<file path="src/rtl/reg_mode_unit.sv">
// Multi-mode WIDTH-bit register (hold/load/shift/rotate/clear/increment) with
// serial chaining, a change pulse and a history of prior distinct values.
module reg_mode_unit #(
  parameter int WIDTH = 4,
  parameter int HIST_DEPTH = 4,
  parameter logic [WIDTH-1:0] RST_VAL = '0
) (
  input  logic                                                 clk50m_i,
  input  logic                                                 rst_i,
  input  logic                                                 enable_signal_i,
  input  logic [2:0]                                           mode_i,
  input  logic [WIDTH-1:0]                                     data_i,
  input  logic                                                 serial_i,
  input  logic [((HIST_DEPTH > 1) ? $clog2(HIST_DEPTH) : 1)-1:0] hist_sel_i,
  output logic [WIDTH-1:0]                                     data_o,
  output logic                                                 serial_o,
  output logic                                                 changed_o,
  output logic [WIDTH-1:0]                                     hist_o,
  output logic [$clog2(HIST_DEPTH+1)-1:0]                      hist_cnt_o
);

  localparam int HCW = $clog2(HIST_DEPTH + 1);

  localparam logic [2:0] MODE_HOLD  = 3'd0;
  localparam logic [2:0] MODE_LOAD  = 3'd1;
  localparam logic [2:0] MODE_SHL   = 3'd2;
  localparam logic [2:0] MODE_SHR   = 3'd3;
  localparam logic [2:0] MODE_ROL   = 3'd4;
  localparam logic [2:0] MODE_ROR   = 3'd5;
  localparam logic [2:0] MODE_CLEAR = 3'd6;
  localparam logic [2:0] MODE_INC   = 3'd7;

  logic [WIDTH-1:0] hist_q [HIST_DEPTH];
  logic [WIDTH-1:0] data_nxt;
  logic             ser_nxt;
  logic             do_change;

  // enable_signal_i is a strobe with no back-pressure: every cycle it is high,
  // mode_i is executed on that rising edge; when low nothing moves.
  always_comb begin
    data_nxt = data_o;
    ser_nxt  = serial_o;
    case (mode_i)
      MODE_HOLD:  data_nxt = data_o;
      MODE_LOAD:  data_nxt = data_i;
      MODE_SHL: begin
        data_nxt = {data_o[WIDTH-2:0], serial_i};
        ser_nxt  = data_o[WIDTH-1];
      end
      MODE_SHR: begin
        data_nxt = {serial_i, data_o[WIDTH-1:1]};
        ser_nxt  = data_o[0];
      end
      MODE_ROL: begin
        data_nxt = {data_o[WIDTH-2:0], data_o[WIDTH-1]};
        ser_nxt  = data_o[WIDTH-1];
      end
      MODE_ROR: begin
        data_nxt = {data_o[0], data_o[WIDTH-1:1]};
        ser_nxt  = data_o[0];
      end
      MODE_CLEAR: data_nxt = RST_VAL;
      MODE_INC:   data_nxt = data_o + WIDTH'(1);
      default:    data_nxt = data_o;
    endcase
    do_change = enable_signal_i && (data_nxt != data_o);
  end

  always_ff @(posedge clk50m_i) begin
    if (rst_i) begin
      data_o     <= RST_VAL;
      serial_o   <= 1'b0;
      changed_o  <= 1'b0;
      hist_cnt_o <= '0;
      for (int i = 0; i < HIST_DEPTH; i++) hist_q[i] <= '0;
    end else begin
      changed_o <= do_change;
      if (enable_signal_i) begin
        data_o   <= data_nxt;
        serial_o <= ser_nxt;
      end
      // Only distinct values enter the history; the oldest entry falls off.
      if (do_change) begin
        hist_q[0] <= data_o;
        for (int i = 1; i < HIST_DEPTH; i++) hist_q[i] <= hist_q[i-1];
        if (hist_cnt_o != HCW'(HIST_DEPTH)) hist_cnt_o <= hist_cnt_o + HCW'(1);
      end
    end
  end

  always_comb begin
    hist_o = '0;
    for (int i = 0; i < HIST_DEPTH; i++) begin
      if (int'(hist_sel_i) == i && int'(hist_sel_i) < int'(hist_cnt_o)) hist_o = hist_q[i];
    end
  end

endmodule

</file>
<file path="config.mk">
export PLATFORM = asap7
export DESIGN_NAME = reg_mode_unit
export DESIGN_NICKNAME = d
export VERILOG_FILES = /design/src/rtl/reg_mode_unit.sv
export SDC_FILE = /design/constraint.sdc
export NUM_CORES = 1
export LEC_CHECK = 0
export BUFFER_PORTS_ARGS = -buffer_cell BUFx2_ASAP7_75t_R
export CELL_PAD_IN_SITES_DETAIL_PLACEMENT = 1
export CELL_PAD_IN_SITES_GLOBAL_PLACEMENT = 1
export CORE_MARGIN = 1.2
export CORE_UTILIZATION = 44
export CORNER = TC
export CTS_CLUSTER_SIZE = 25
export DETAILED_ROUTE_END_ITERATION = 6
export PLACE_DENSITY = 0.88
export SYNTH_ARGS = -nofsm -noshare
export SYNTH_HDL_FRONTEND = slang
export SYNTH_SLANG_ARGS = --single-unit
export TNS_END_PERCENT = 5
</file>
<file path="constraint.sdc">
# times in ps, capacitances in fF
create_clock -name clk50m_i -period 390 [get_ports clk50m_i]
set_clock_uncertainty 20 [all_clocks]
set_input_delay 19.5 -clock clk50m_i [delete_from_list [all_inputs] [get_ports clk50m_i]]
set_output_delay 19.5 -clock clk50m_i [all_outputs]
set_load 1 [all_outputs]
</file>
==> results of run 1 <==
power groups by stage:
stage / sequential [mW] / clock, mW / combinational, mW
final: 0.0959 / 0.0588 / 0.0557
after global routing: 0.0967 / 0.0609 / 0.0590
after CTS: 0.0958 / 0.0588 / 0.0559
after detailed placement: 0.0992 / 0 / 0.0548
after global placement: 0.0989 / 0 / 0.0538
after floorplan: 0.0978 / 0 / 0.0472
critical path: cells and delay by family (launching register included):
kind,cells,cell delay (ps)
xor+xnor,1,42
simple gates,4,117
flops,1,85
compound gates,3,99
timing repair:
action / 4_1_cts / 5_1_grt
setup endpoints to repair: 0 / 3
resized for setup: 0 / 1
endpoints found under the hold margin: 5 / 0
hold buffers: 4 / 0
worst paths after layout:
| path | startpoint | endpoint | cells after the start | slack, ps |
|---|---|---|---|---|
| worst min register to register | serial_o | serial_o | 2 | 56 |
| worst max-delay path | data_o[1] | hist_q[1][2] | 8 | 10 |
| worst min-delay path | enable_signal_i | data_o[1] | 4 | 2 |
| worst max register to register | data_o[1] | hist_q[1][2] | 8 | 10 |
cell type report:
cell class,count,area share
clock buffers,4,0.0256
inverters,27,0.0472
flip-flops and latches,25,0.285
well taps,50,0.0569
multi-input cells,117,0.489
repair buffers,33,0.0961
stage by stage:
step / instance area, um2 / std cells
after floorplan: 22.1 / 179
after global placement: 24.7 / 248
after detailed placement: 24.7 / 248
after CTS: 25.6 / 256
after global routing: 25.6 / 256
final: 25.6 / 256
per-layer routing:
| metal | up-vias | track usage | share of wire |
|---|---|---|---|
| M2 | 937 | 0.152 | 0.40 |
| M4 | 17 | 0.0114 | 0.073 |
| M7 | - | 0 | 0 |
| M6 | 0 | 0 | 0 |
| M3 | 90 | 0.131 | 0.49 |
| M1 | 683 | - | - |
| M5 | 0 | 0.0223 | 0.032 |
flip-flops by register name, summed over array words and instances, names as in the netlist:
| signal | flops |
|---|---|
| hist_cnt_o | 3 |
| hist_q | 16 |
| serial_o | 1 |
| changed_o | 1 |
| data_o | 4 |
cell usage in the layout, fill, tap and decap left out, types with 2 or more instances in the layout:
cell type	Yosys	layout
AO31x2	2	2
OA211x2	22	22
BUFx2	5	32
INVx1	25	25
NOR2x1	4	4
NAND2x1	24	24
INVx2	2	2
DFFHQNx1	25	24
AND2x2	6	6
AO21x1	10	10
OA21x2	5	5
OR3x1	9	9
OA222x2	4	4
AO221x1	2	2
XOR2x2	2	2
BUFx3	1	4
AO32x1	2	2
OAI21x1	8	8
AND3x1	8	8
cells by family (layout without fill, tap and decap cells):
family / after synthesis / in the layout
buffers and inverters: 37 / 64
and+or+nand+nor: 57 / 57
AOI/OAI and AO/OA: 58 / 58
DFF: 25 / 25
xor gates and xnor gates: 2 / 2
==> summary.txt, run 1 <==
via count - 1727
largest area contributor in the netlist - DFFHQNx1
Sw Pwr - 0.0618 mW
Core ar. - 47.4 um2
M3 wire length - 227 um
Simple-Gate Fraction of Synth Area - 0.234
DRT Pass-1 Iters - 3
register area share after synthesis - 0.330
H-tree depth - 1
gpl congestion - 0.547
Seq. cell area - 7.30 um2
post-CTS setup buffers - 0
Worst EP required - 410 ps
Syn Nets - 192
Syn. warnings - 1
worst setup margin - 10.1 ps
Setup CP Type - reg -> reg
num rows - 25
Worst VDD drop - 0.00190 V
Worst setup EP type - flip-flop
nets - 220
multi-input logic area - 12.6 um2
Pint - 0.149 mW
dpl ws - 15.9 ps
crit path time final - 380 ps
synth unique cells - 30
average wire per standard cell - 1.82 um
Mapped Cells - 179
TNS Setup - 0 ps
clock transition at the registers of the reported paths - 47 ps
Die Area - 89.9 um2
Syn-to-layout area delta - 16.3%
Fin. Hold Viols - 0
commonest cells in the netlist - DFFHQNx1, INVx1, NAND2x1
Reg power frac - 0.456
die height - 9.48 um
PortBufs - 25
DRC Markers - 0
TritonCTS clock tree - built
top_reg_cell synth - DFFHQNx1
vias in the first global route - 1629
initial core utilization - 0.466
TritonCTS Buffers - 3
CP arrival - 400 ps
maximum root-to-sink buffer count - 2
largest family of logic cells by synthesized area - compound AO/OA/AOI/OAI gates
top-area cell type share of the netlist area - 0.330
xor-xnor portion of the synthesized cell area - 0.0145
largest net degree at the start of global routing - 24
I/O pins - 26
Max-slew headroom - 0.600
die width - 9.48 um
post-route ant nets - 0
switching share of power - 0.293
HP Class - in -> reg
tightest hold margin - 1.66 ps
overflow left after global routing - 0
RSZ-0062 raised after global routing - no
Inserted Diodes - 0
layout cell share with drive strength beyond 1 - 0.408
Crit-path slowest cell - DFFHQNx2
Pwr Density - 8210 nW/um2
synthesized cell area - 22.1 um2
Clock Latency Late Sink - 52 ps
worst slew pin tran - 128 ps
Clock power frac - 0.280
Slew Viols, Final - 0
M4 wire length - 34 um
Critical Path, Cell by Cell - XOR2x2, AND2x2, OR4x1, OAI21x1, OR5x1, OA21x2, NAND2x1, OA211x2
DPL Wire Length - 360 um
Sink Count - 25
endpoints failing setup - 0
final wirelength - 466 um
fmax - 2.63 GHz
CP peak stage delay - 85 ps
startpoint types - flip-flop
combinational share of power - 0.265
Pwr Total - 0.210 mW
post-synthesis compound-gate area fraction - 0.321
Syn Area/Cell - 0.123 um2
vias per inst - 6.75
post-synthesis adder-cell area fraction - 0
Tot GR Track Use - 0.0654
critical path peak fanout - 22
Yosys reg bits - 25
fin crit share - 0.974
Max-cap violations - 0
Final Util - 0.541
fill count - 345
Synth area leaders - DFFHQNx1, OA211x2, NAND2x1
Synth async-reset ratio - 0
M2 WL - 188 um
status - finished clean
clock root cell - BUFx2
first-pass GRT wire length - 771 um
DRT iter0 DRCs - 91
LEAKAGE - 21.4 nW
Power figures use the tool's default switching activity.
==> run 2: changes to the inputs <==
--- a/config.mk
+++ b/config.mk
@@ -8,11 +8,12 @@
 export BUFFER_PORTS_ARGS = -buffer_cell BUFx2_ASAP7_75t_R
 export CELL_PAD_IN_SITES_DETAIL_PLACEMENT = 1
 export CELL_PAD_IN_SITES_GLOBAL_PLACEMENT = 1
-export CORE_MARGIN = 1.2
+export CORE_MARGIN = 2
 export CORE_UTILIZATION = 44
 export CORNER = TC
 export CTS_CLUSTER_SIZE = 25
 export DETAILED_ROUTE_END_ITERATION = 6
+export HOLD_SLACK_MARGIN = 3.0
 export PLACE_DENSITY = 0.88
 export SYNTH_ARGS = -nofsm -noshare
 export SYNTH_HDL_FRONTEND = slang
==> summary.txt, run 2 (synthesis gave the netlist of run 1 again) <==
status - finished clean
Pwr Density - 7340 nW/um2 (-11%)
die width - 11.1 um (+17%)
LEAKAGE - 20.9 nW (-2.3%)
Critical Path, Cell by Cell - XOR2x2, AND2x2, OR4x1, OAI21x1, OR5x1, OAI21x1, BUFx3, NAND2x1, OA211x2
overflow left after global routing - 0 (unchanged)
gpl congestion - 0.531 (-2.8%)
largest net degree at the start of global routing - 24 (unchanged)
Crit path max-delay family - simple AND/OR/NAND/NOR gates
initial core utilization - 0.466 (unchanged)
first-pass GRT wire length - 808 um (+4.8%)
Tot GR Track Use - 0.0495 (-0.0160)
Die Area - 123 um2 (+37%)
RSZ-0062 raised after global routing - no
Inserted Diodes - 0 (unchanged)
DRC Markers - 0 (unchanged)
area post-placement - 24.7 um2 (unchanged)
TNS Setup - 0 ps (unchanged)
Worst EP required - 419 ps (+9 ps)
Syn-to-layout area delta - 15.1%
most common cell after layout, fill and taps aside - BUFx2
dpl ws - 15.3 ps (-0.621 ps)
M3 wire length - 257 um (+13%)
Worst VDD drop - 0.00187 V (-1.4%)
Pwr Total - 0.186 mW (-11%)
DRT Pass-1 Iters - 4 (+1)
fin cells - 257 (+0.39%)
Largest regs - hist_q (16), data_o (4), hist_cnt_o (3)
CP Buf/Inv Count - 1 (+1)
CP arrival - 408 ps (+8 ps)
CP peak stage delay - 84 ps (about the same)
post-CTS setup buffers - 0 (unchanged)
post-route ant nets - 0 (unchanged)
Worst Hold Launch - rst_i
final wirelength - 509 um (+9.2%)
endpoints failing setup - 0 (unchanged)
HP Class - in -> reg
startpoint types - flip-flop
worst setup margin - 10.7 ps (+0.609 ps)
Clock Latency Late Sink - 50 ps (-2 ps)
TritonCTS Buffers - 3 (unchanged)
DPL Wire Length - 388 um (+8.0%)
Max-slew headroom - 0.586 (-0.0146)
maximum root-to-sink buffer count - 2 (unchanged)
nets - 221 (+0.45%)
via count - 1738 (+0.64%)
vias per inst - 6.76 (+0.25%)
fmax - 2.64 GHz (+0.16%)
dpl cells - 248 (unchanged)
H-tree depth - 1 (unchanged)
Core ar. - 47.4 um2 (unchanged)
RR Startpoint - data_o[1]
die height - 11.1 um (+17%)
crit path time final - 379 ps (-0.609 ps)
Max-cap violations - 0 (unchanged)
layout cell share with drive strength beyond 1 - 0.411 (+0.00286)
clock transition at the registers of the reported paths - 44 ps (-3 ps)
Setup CP Type - reg -> reg
Worst setup EP type - flip-flop
Slew Viols, Final - 0 (unchanged)
DRT iter0 DRCs - 40 (-56%)
average wire per standard cell - 1.98 um (+8.8%)
Sink Count - 25 (unchanged)
Largest register FFs - 16 (unchanged)
fin crit share - 0.972 (-0.00156)
clock root cell - BUFx2
critical path peak fanout - 14 (-36%)
worst slew pin tran - 133 ps (+4.69 ps)
PortBufs - 25 (unchanged)
final instance area - 25.4 um2 (-1.0%)
vias in the first global route - 1679 (+3.1%)
num rows - 25 (unchanged)
Crit-path slowest cell - DFFHQNx2
Largest Register - hist_q
TritonCTS clock tree - built
CP most frequent cell - OAI21x1
Fin. Hold Viols - 0 (unchanged)
Critical Path Source - data_o[1]
M4 wire length - 34 um (unchanged)
I/O pins - 26 (unchanged)
most frequent cells in the layout - BUFx2, INVx1, NAND2x1, DFFHQNx1, OA211x2
M2 WL - 197 um (+4.8%)
-- run 2: changes by cell type in the layout (fill, tap and decap cells not counted) --
cell,before,now
OA21x2,5,6
BUFx24,1,0
BUFx2,32,33
-- run 2: tightest hold or removal path, stage by stage --
cell and delay, ps:
BUFx2 13, BUFx2 17, BUFx2 21, AO221x1 20
INVx1 8
-- run 2: per-stage QoR --
step	hold WS (ps)	util
6_report	6.26	0.536
5_1_grt	7.64	0.536
4_1_cts	4.24	0.533
3_5_place_dp	21.6	0.521
3_3_place_gp	19.0	0.521
2_1_floorplan	-4.81	-
-- run 2: worst paths after layout --
check	slack [ps]	end	cells past startpoint
setup / recovery	11	hist_q[3][3]	9
hold / removal	6	data_o[1]	5
hold reg to reg	56	serial_o	2
setup reg to reg	11	hist_q[3][3]	9
-- run 2: timing repair --
| item | CTS | global route |
|---|---|---|
| gates resized for setup | 0 | 1 |
| endpoints found under the hold margin | 4 | 0 |
| hold buffers | 4 | 0 |
| setup endpoints to repair | 0 | 8 |
-- run 2: routing by layer --
layer  part of all wire  GRT usage
M7                    0          0
M4                0.067     0.0121
M2                 0.39      0.106
M5                0.039     0.0181
M3                 0.50      0.102
M6                    0          0
-- run 2: final cells by class --
class	instances	area [um2]
Fill cell	352	22.0
Multi-Input combinational cell	118	12.7
Sequential cell	25	7.30
Timing Repair Buffer	33	2.46
Tap cell	50	1.46
Inverter	27	1.21
Clock buffer	4	0.292
-- run 2: power breakdown --
group	switching, mW	leakage, nW	internal, mW
clock	0.0226	0.273	0.0105
combinational	0.0289	15.0	0.0281
sequential	0.00877	5.68	0.0874
total	0.0602	20.9	0.126
==> run 3: changes to the inputs <==
==> constraint.sdc (replaced) <==
# times in ps, capacitances in fF
create_clock -name clk50m_i -period 390 [get_ports clk50m_i]
set_clock_uncertainty 20 [all_clocks]
set_input_delay 78 -clock clk50m_i [delete_from_list [all_inputs] [get_ports clk50m_i]]
set_output_delay 78 -clock clk50m_i [all_outputs]
set_load 1 [all_outputs]
==> summary.txt, run 3 (synthesis gave the netlist of run 1 again) <==
status - finished clean
TritonCTS clock tree - built
Worst VDD drop - 0.00207 V (+11%)
gpl congestion - 0.528 (-0.68%)
first-pass GRT wire length - 815 um (+0.87%)
fin crit share - 0.972 (about the same)
die height - 11.1 um (unchanged)
CP Buf/Inv Count - 1 (unchanged)
largest net degree at the start of global routing - 24 (unchanged)
Max-cap violations - 0 (unchanged)
Largest regs - hist_q (16), data_o (4), hist_cnt_o (3)
maximum root-to-sink buffer count - 2 (unchanged)
Crit path max-delay family - simple AND/OR/NAND/NOR gates
DPL Wire Length - 403 um (+3.7%)
final instance area - 26.7 um2 (+5.3%)
DRC Markers - 0 (unchanged)
dpl ws - -22.8 ps (-38.1 ps)
startpoint types - flip-flop
num rows - 25 (unchanged)
nets - 230 (+4.1%)
most common cell after layout, fill and taps aside - BUFx2
CP arrival - 281 ps (-127 ps)
post-route ant nets - 0 (unchanged)
Clock Latency Late Sink - 53 ps (+3 ps)
via count - 1747 (+0.52%)
Max-slew headroom - 0.604 (+0.0179)
CP most frequent cell - NOR2x1
Worst EP required - 292 ps (-127 ps)
DRT Pass-1 Iters - 3 (-1)
CP Capture Point - hist_o[1]
HP Class - in -> reg
worst slew pin tran - 127 ps (-5.72 ps)
Tot GR Track Use - 0.0495 (+0.0000511)
I/O pins - 26 (unchanged)
average wire per standard cell - 1.88 um (-5.3%)
Inserted Diodes - 0 (unchanged)
Worst Hold Launch - rst_i
Syn-to-layout area delta - 21.2%
PortBufs - 25 (unchanged)
FF-to-FF path depth - 8 (-1)
Largest Register - hist_q
TritonCTS Buffers - 3 (unchanged)
RR Startpoint - data_o[1]
TNS Setup - 0 ps (unchanged)
RSZ-0062 raised after global routing - no
most frequent cells in the layout - BUFx2, INVx1, DFFHQNx1
Slew Viols, Final - 0 (unchanged)
worst setup margin - 10.8 ps (+0.0775 ps)
Sink Count - 25 (unchanged)
initial core utilization - 0.466 (unchanged)
Crit-path slowest cell - DFFHQNx1
H-tree depth - 1 (unchanged)
CP peak stage delay - 77 ps (-7 ps)
overflow left after global routing - 0 (unchanged)
DRT iter0 DRCs - 33 (-18%)
Critical Path Source - hist_cnt_o[0]
Crit path depth - 6 (-3)
LEAKAGE - 23.3 nW (+11%)
final wirelength - 499 um (-2.0%)
area post-placement - 25.9 um2 (+5.0%)
die width - 11.1 um (unchanged)
Worst setup EP type - output pin
Post-CTS Hold Fix Bufs - 0 (-4)
reg-to-reg endpoint - hist_q[2][3]
Largest register FFs - 16 (unchanged)
crit path time final - 379 ps (-0.0775 ps)
vias in the first global route - 1758 (+4.7%)
Die Area - 123 um2 (unchanged)
dpl cells - 260 (+4.8%)
Fin. Hold Viols - 0 (unchanged)
clock transition at the registers of the reported paths - 45 ps (about the same)
Reg2Reg Setup Slack - 16 ps (+5 ps)
critical path peak fanout - 6 (-8)
layout cell share with drive strength beyond 1 - 0.431 (+0.0199)
Pwr Density - 8060 nW/um2 (+9.8%)
fin cells - 266 (+3.5%)
tightest hold margin - 14.0 ps (+7.74 ps)
endpoints failing setup - 0 (unchanged)
Critical Path, Cell by Cell - NOR2x1, NOR2x1, OR3x1, OA222x2, OAI21x1, BUFx2
vias per inst - 6.57 (-2.9%)
fmax - 2.64 GHz (about the same)
Setup CP Type - reg -> out
clock root cell - BUFx2
Core ar. - 47.4 um2 (unchanged)
run 3: cell count changes in the layout (fill, tap and decap cells not counted):
| cell | before | now |
|---|---|---|
| BUFx3 | 4 | 15 |
| BUFx2 | 33 | 28 |
| BUFx6f | 0 | 3 |
| BUFx24 | 0 | 1 |
| DFFHQNx1 | 24 | 25 |
| DFFHQNx2 | 1 | 0 |
| OA21x2 | 6 | 5 |
run 3: worst reg2reg max path: cells and delay by family, from the launching register on:
family,cells,stage delay (ps)
AO/OA/AOI/OAI,3,96
XOR/XNOR,1,46
AND/OR/NAND/NOR,4,122
flip-flops,1,82
run 3: per-layer routing:
metal | track usage | vias to the layer above | wire, um
M1 | - | 703 | -
M2 | 0.104 | 943 | 192
M3 | 0.102 | 83 | 249
M4 | 0.0160 | 18 | 38
M5 | 0.0164 | 0 | 18
M6 | 0 | 0 | 0
M7 | 0 | - | 0
run 3: repair_timing:
action                                  in CTS  in global routing
resized for setup                            0                  0
setup buffers                                0                  2
hold endpoints to repair                     0                  0
endpoints found under the setup margin       0                  3
run 3: area by class of cell:
type | count | area (um2)
well taps | 50 | 1.46
inverters | 27 | 1.21
fillers | 358 | 20.6
repair buffers | 43 | 3.57
multi-input cells | 117 | 12.6
clock buffers | 4 | 0.656
flip-flops and latches | 25 | 7.29
run 3: worst min-delay path by stage:
| stage | endpoint | slack, ps | cells after the start |
|---|---|---|---|
| after floorplan | hist_cnt_o[1] | 54 | 1 |
| after global placement | serial_o | 56 | 2 |
| after detailed placement | serial_o | 56 | 2 |
| after CTS | hist_cnt_o[1] | 13 | 2 |
| after global routing | hist_cnt_o[1] | 12 | 2 |
| final | hist_cnt_o[1] | 14 | 2 |
run 3: per-stage QoR:
step | total power [mW] | util
6_report | 0.215 | 0.564
5_1_grt | 0.221 | 0.564
4_1_cts | 0.215 | 0.561
3_5_place_dp | 0.160 | 0.547
3_3_place_gp | 0.158 | 0.547
2_1_floorplan | 0.145 | -
run 3: power breakdown:
part           internal [mW]  switching [mW]  total, mW  leakage (nW)
sequential            0.0873         0.00858     0.0959          5.63
combinational         0.0317          0.0289     0.0607          16.7
clock                 0.0334          0.0255     0.0589         0.921
total                  0.152          0.0631      0.215          23.3
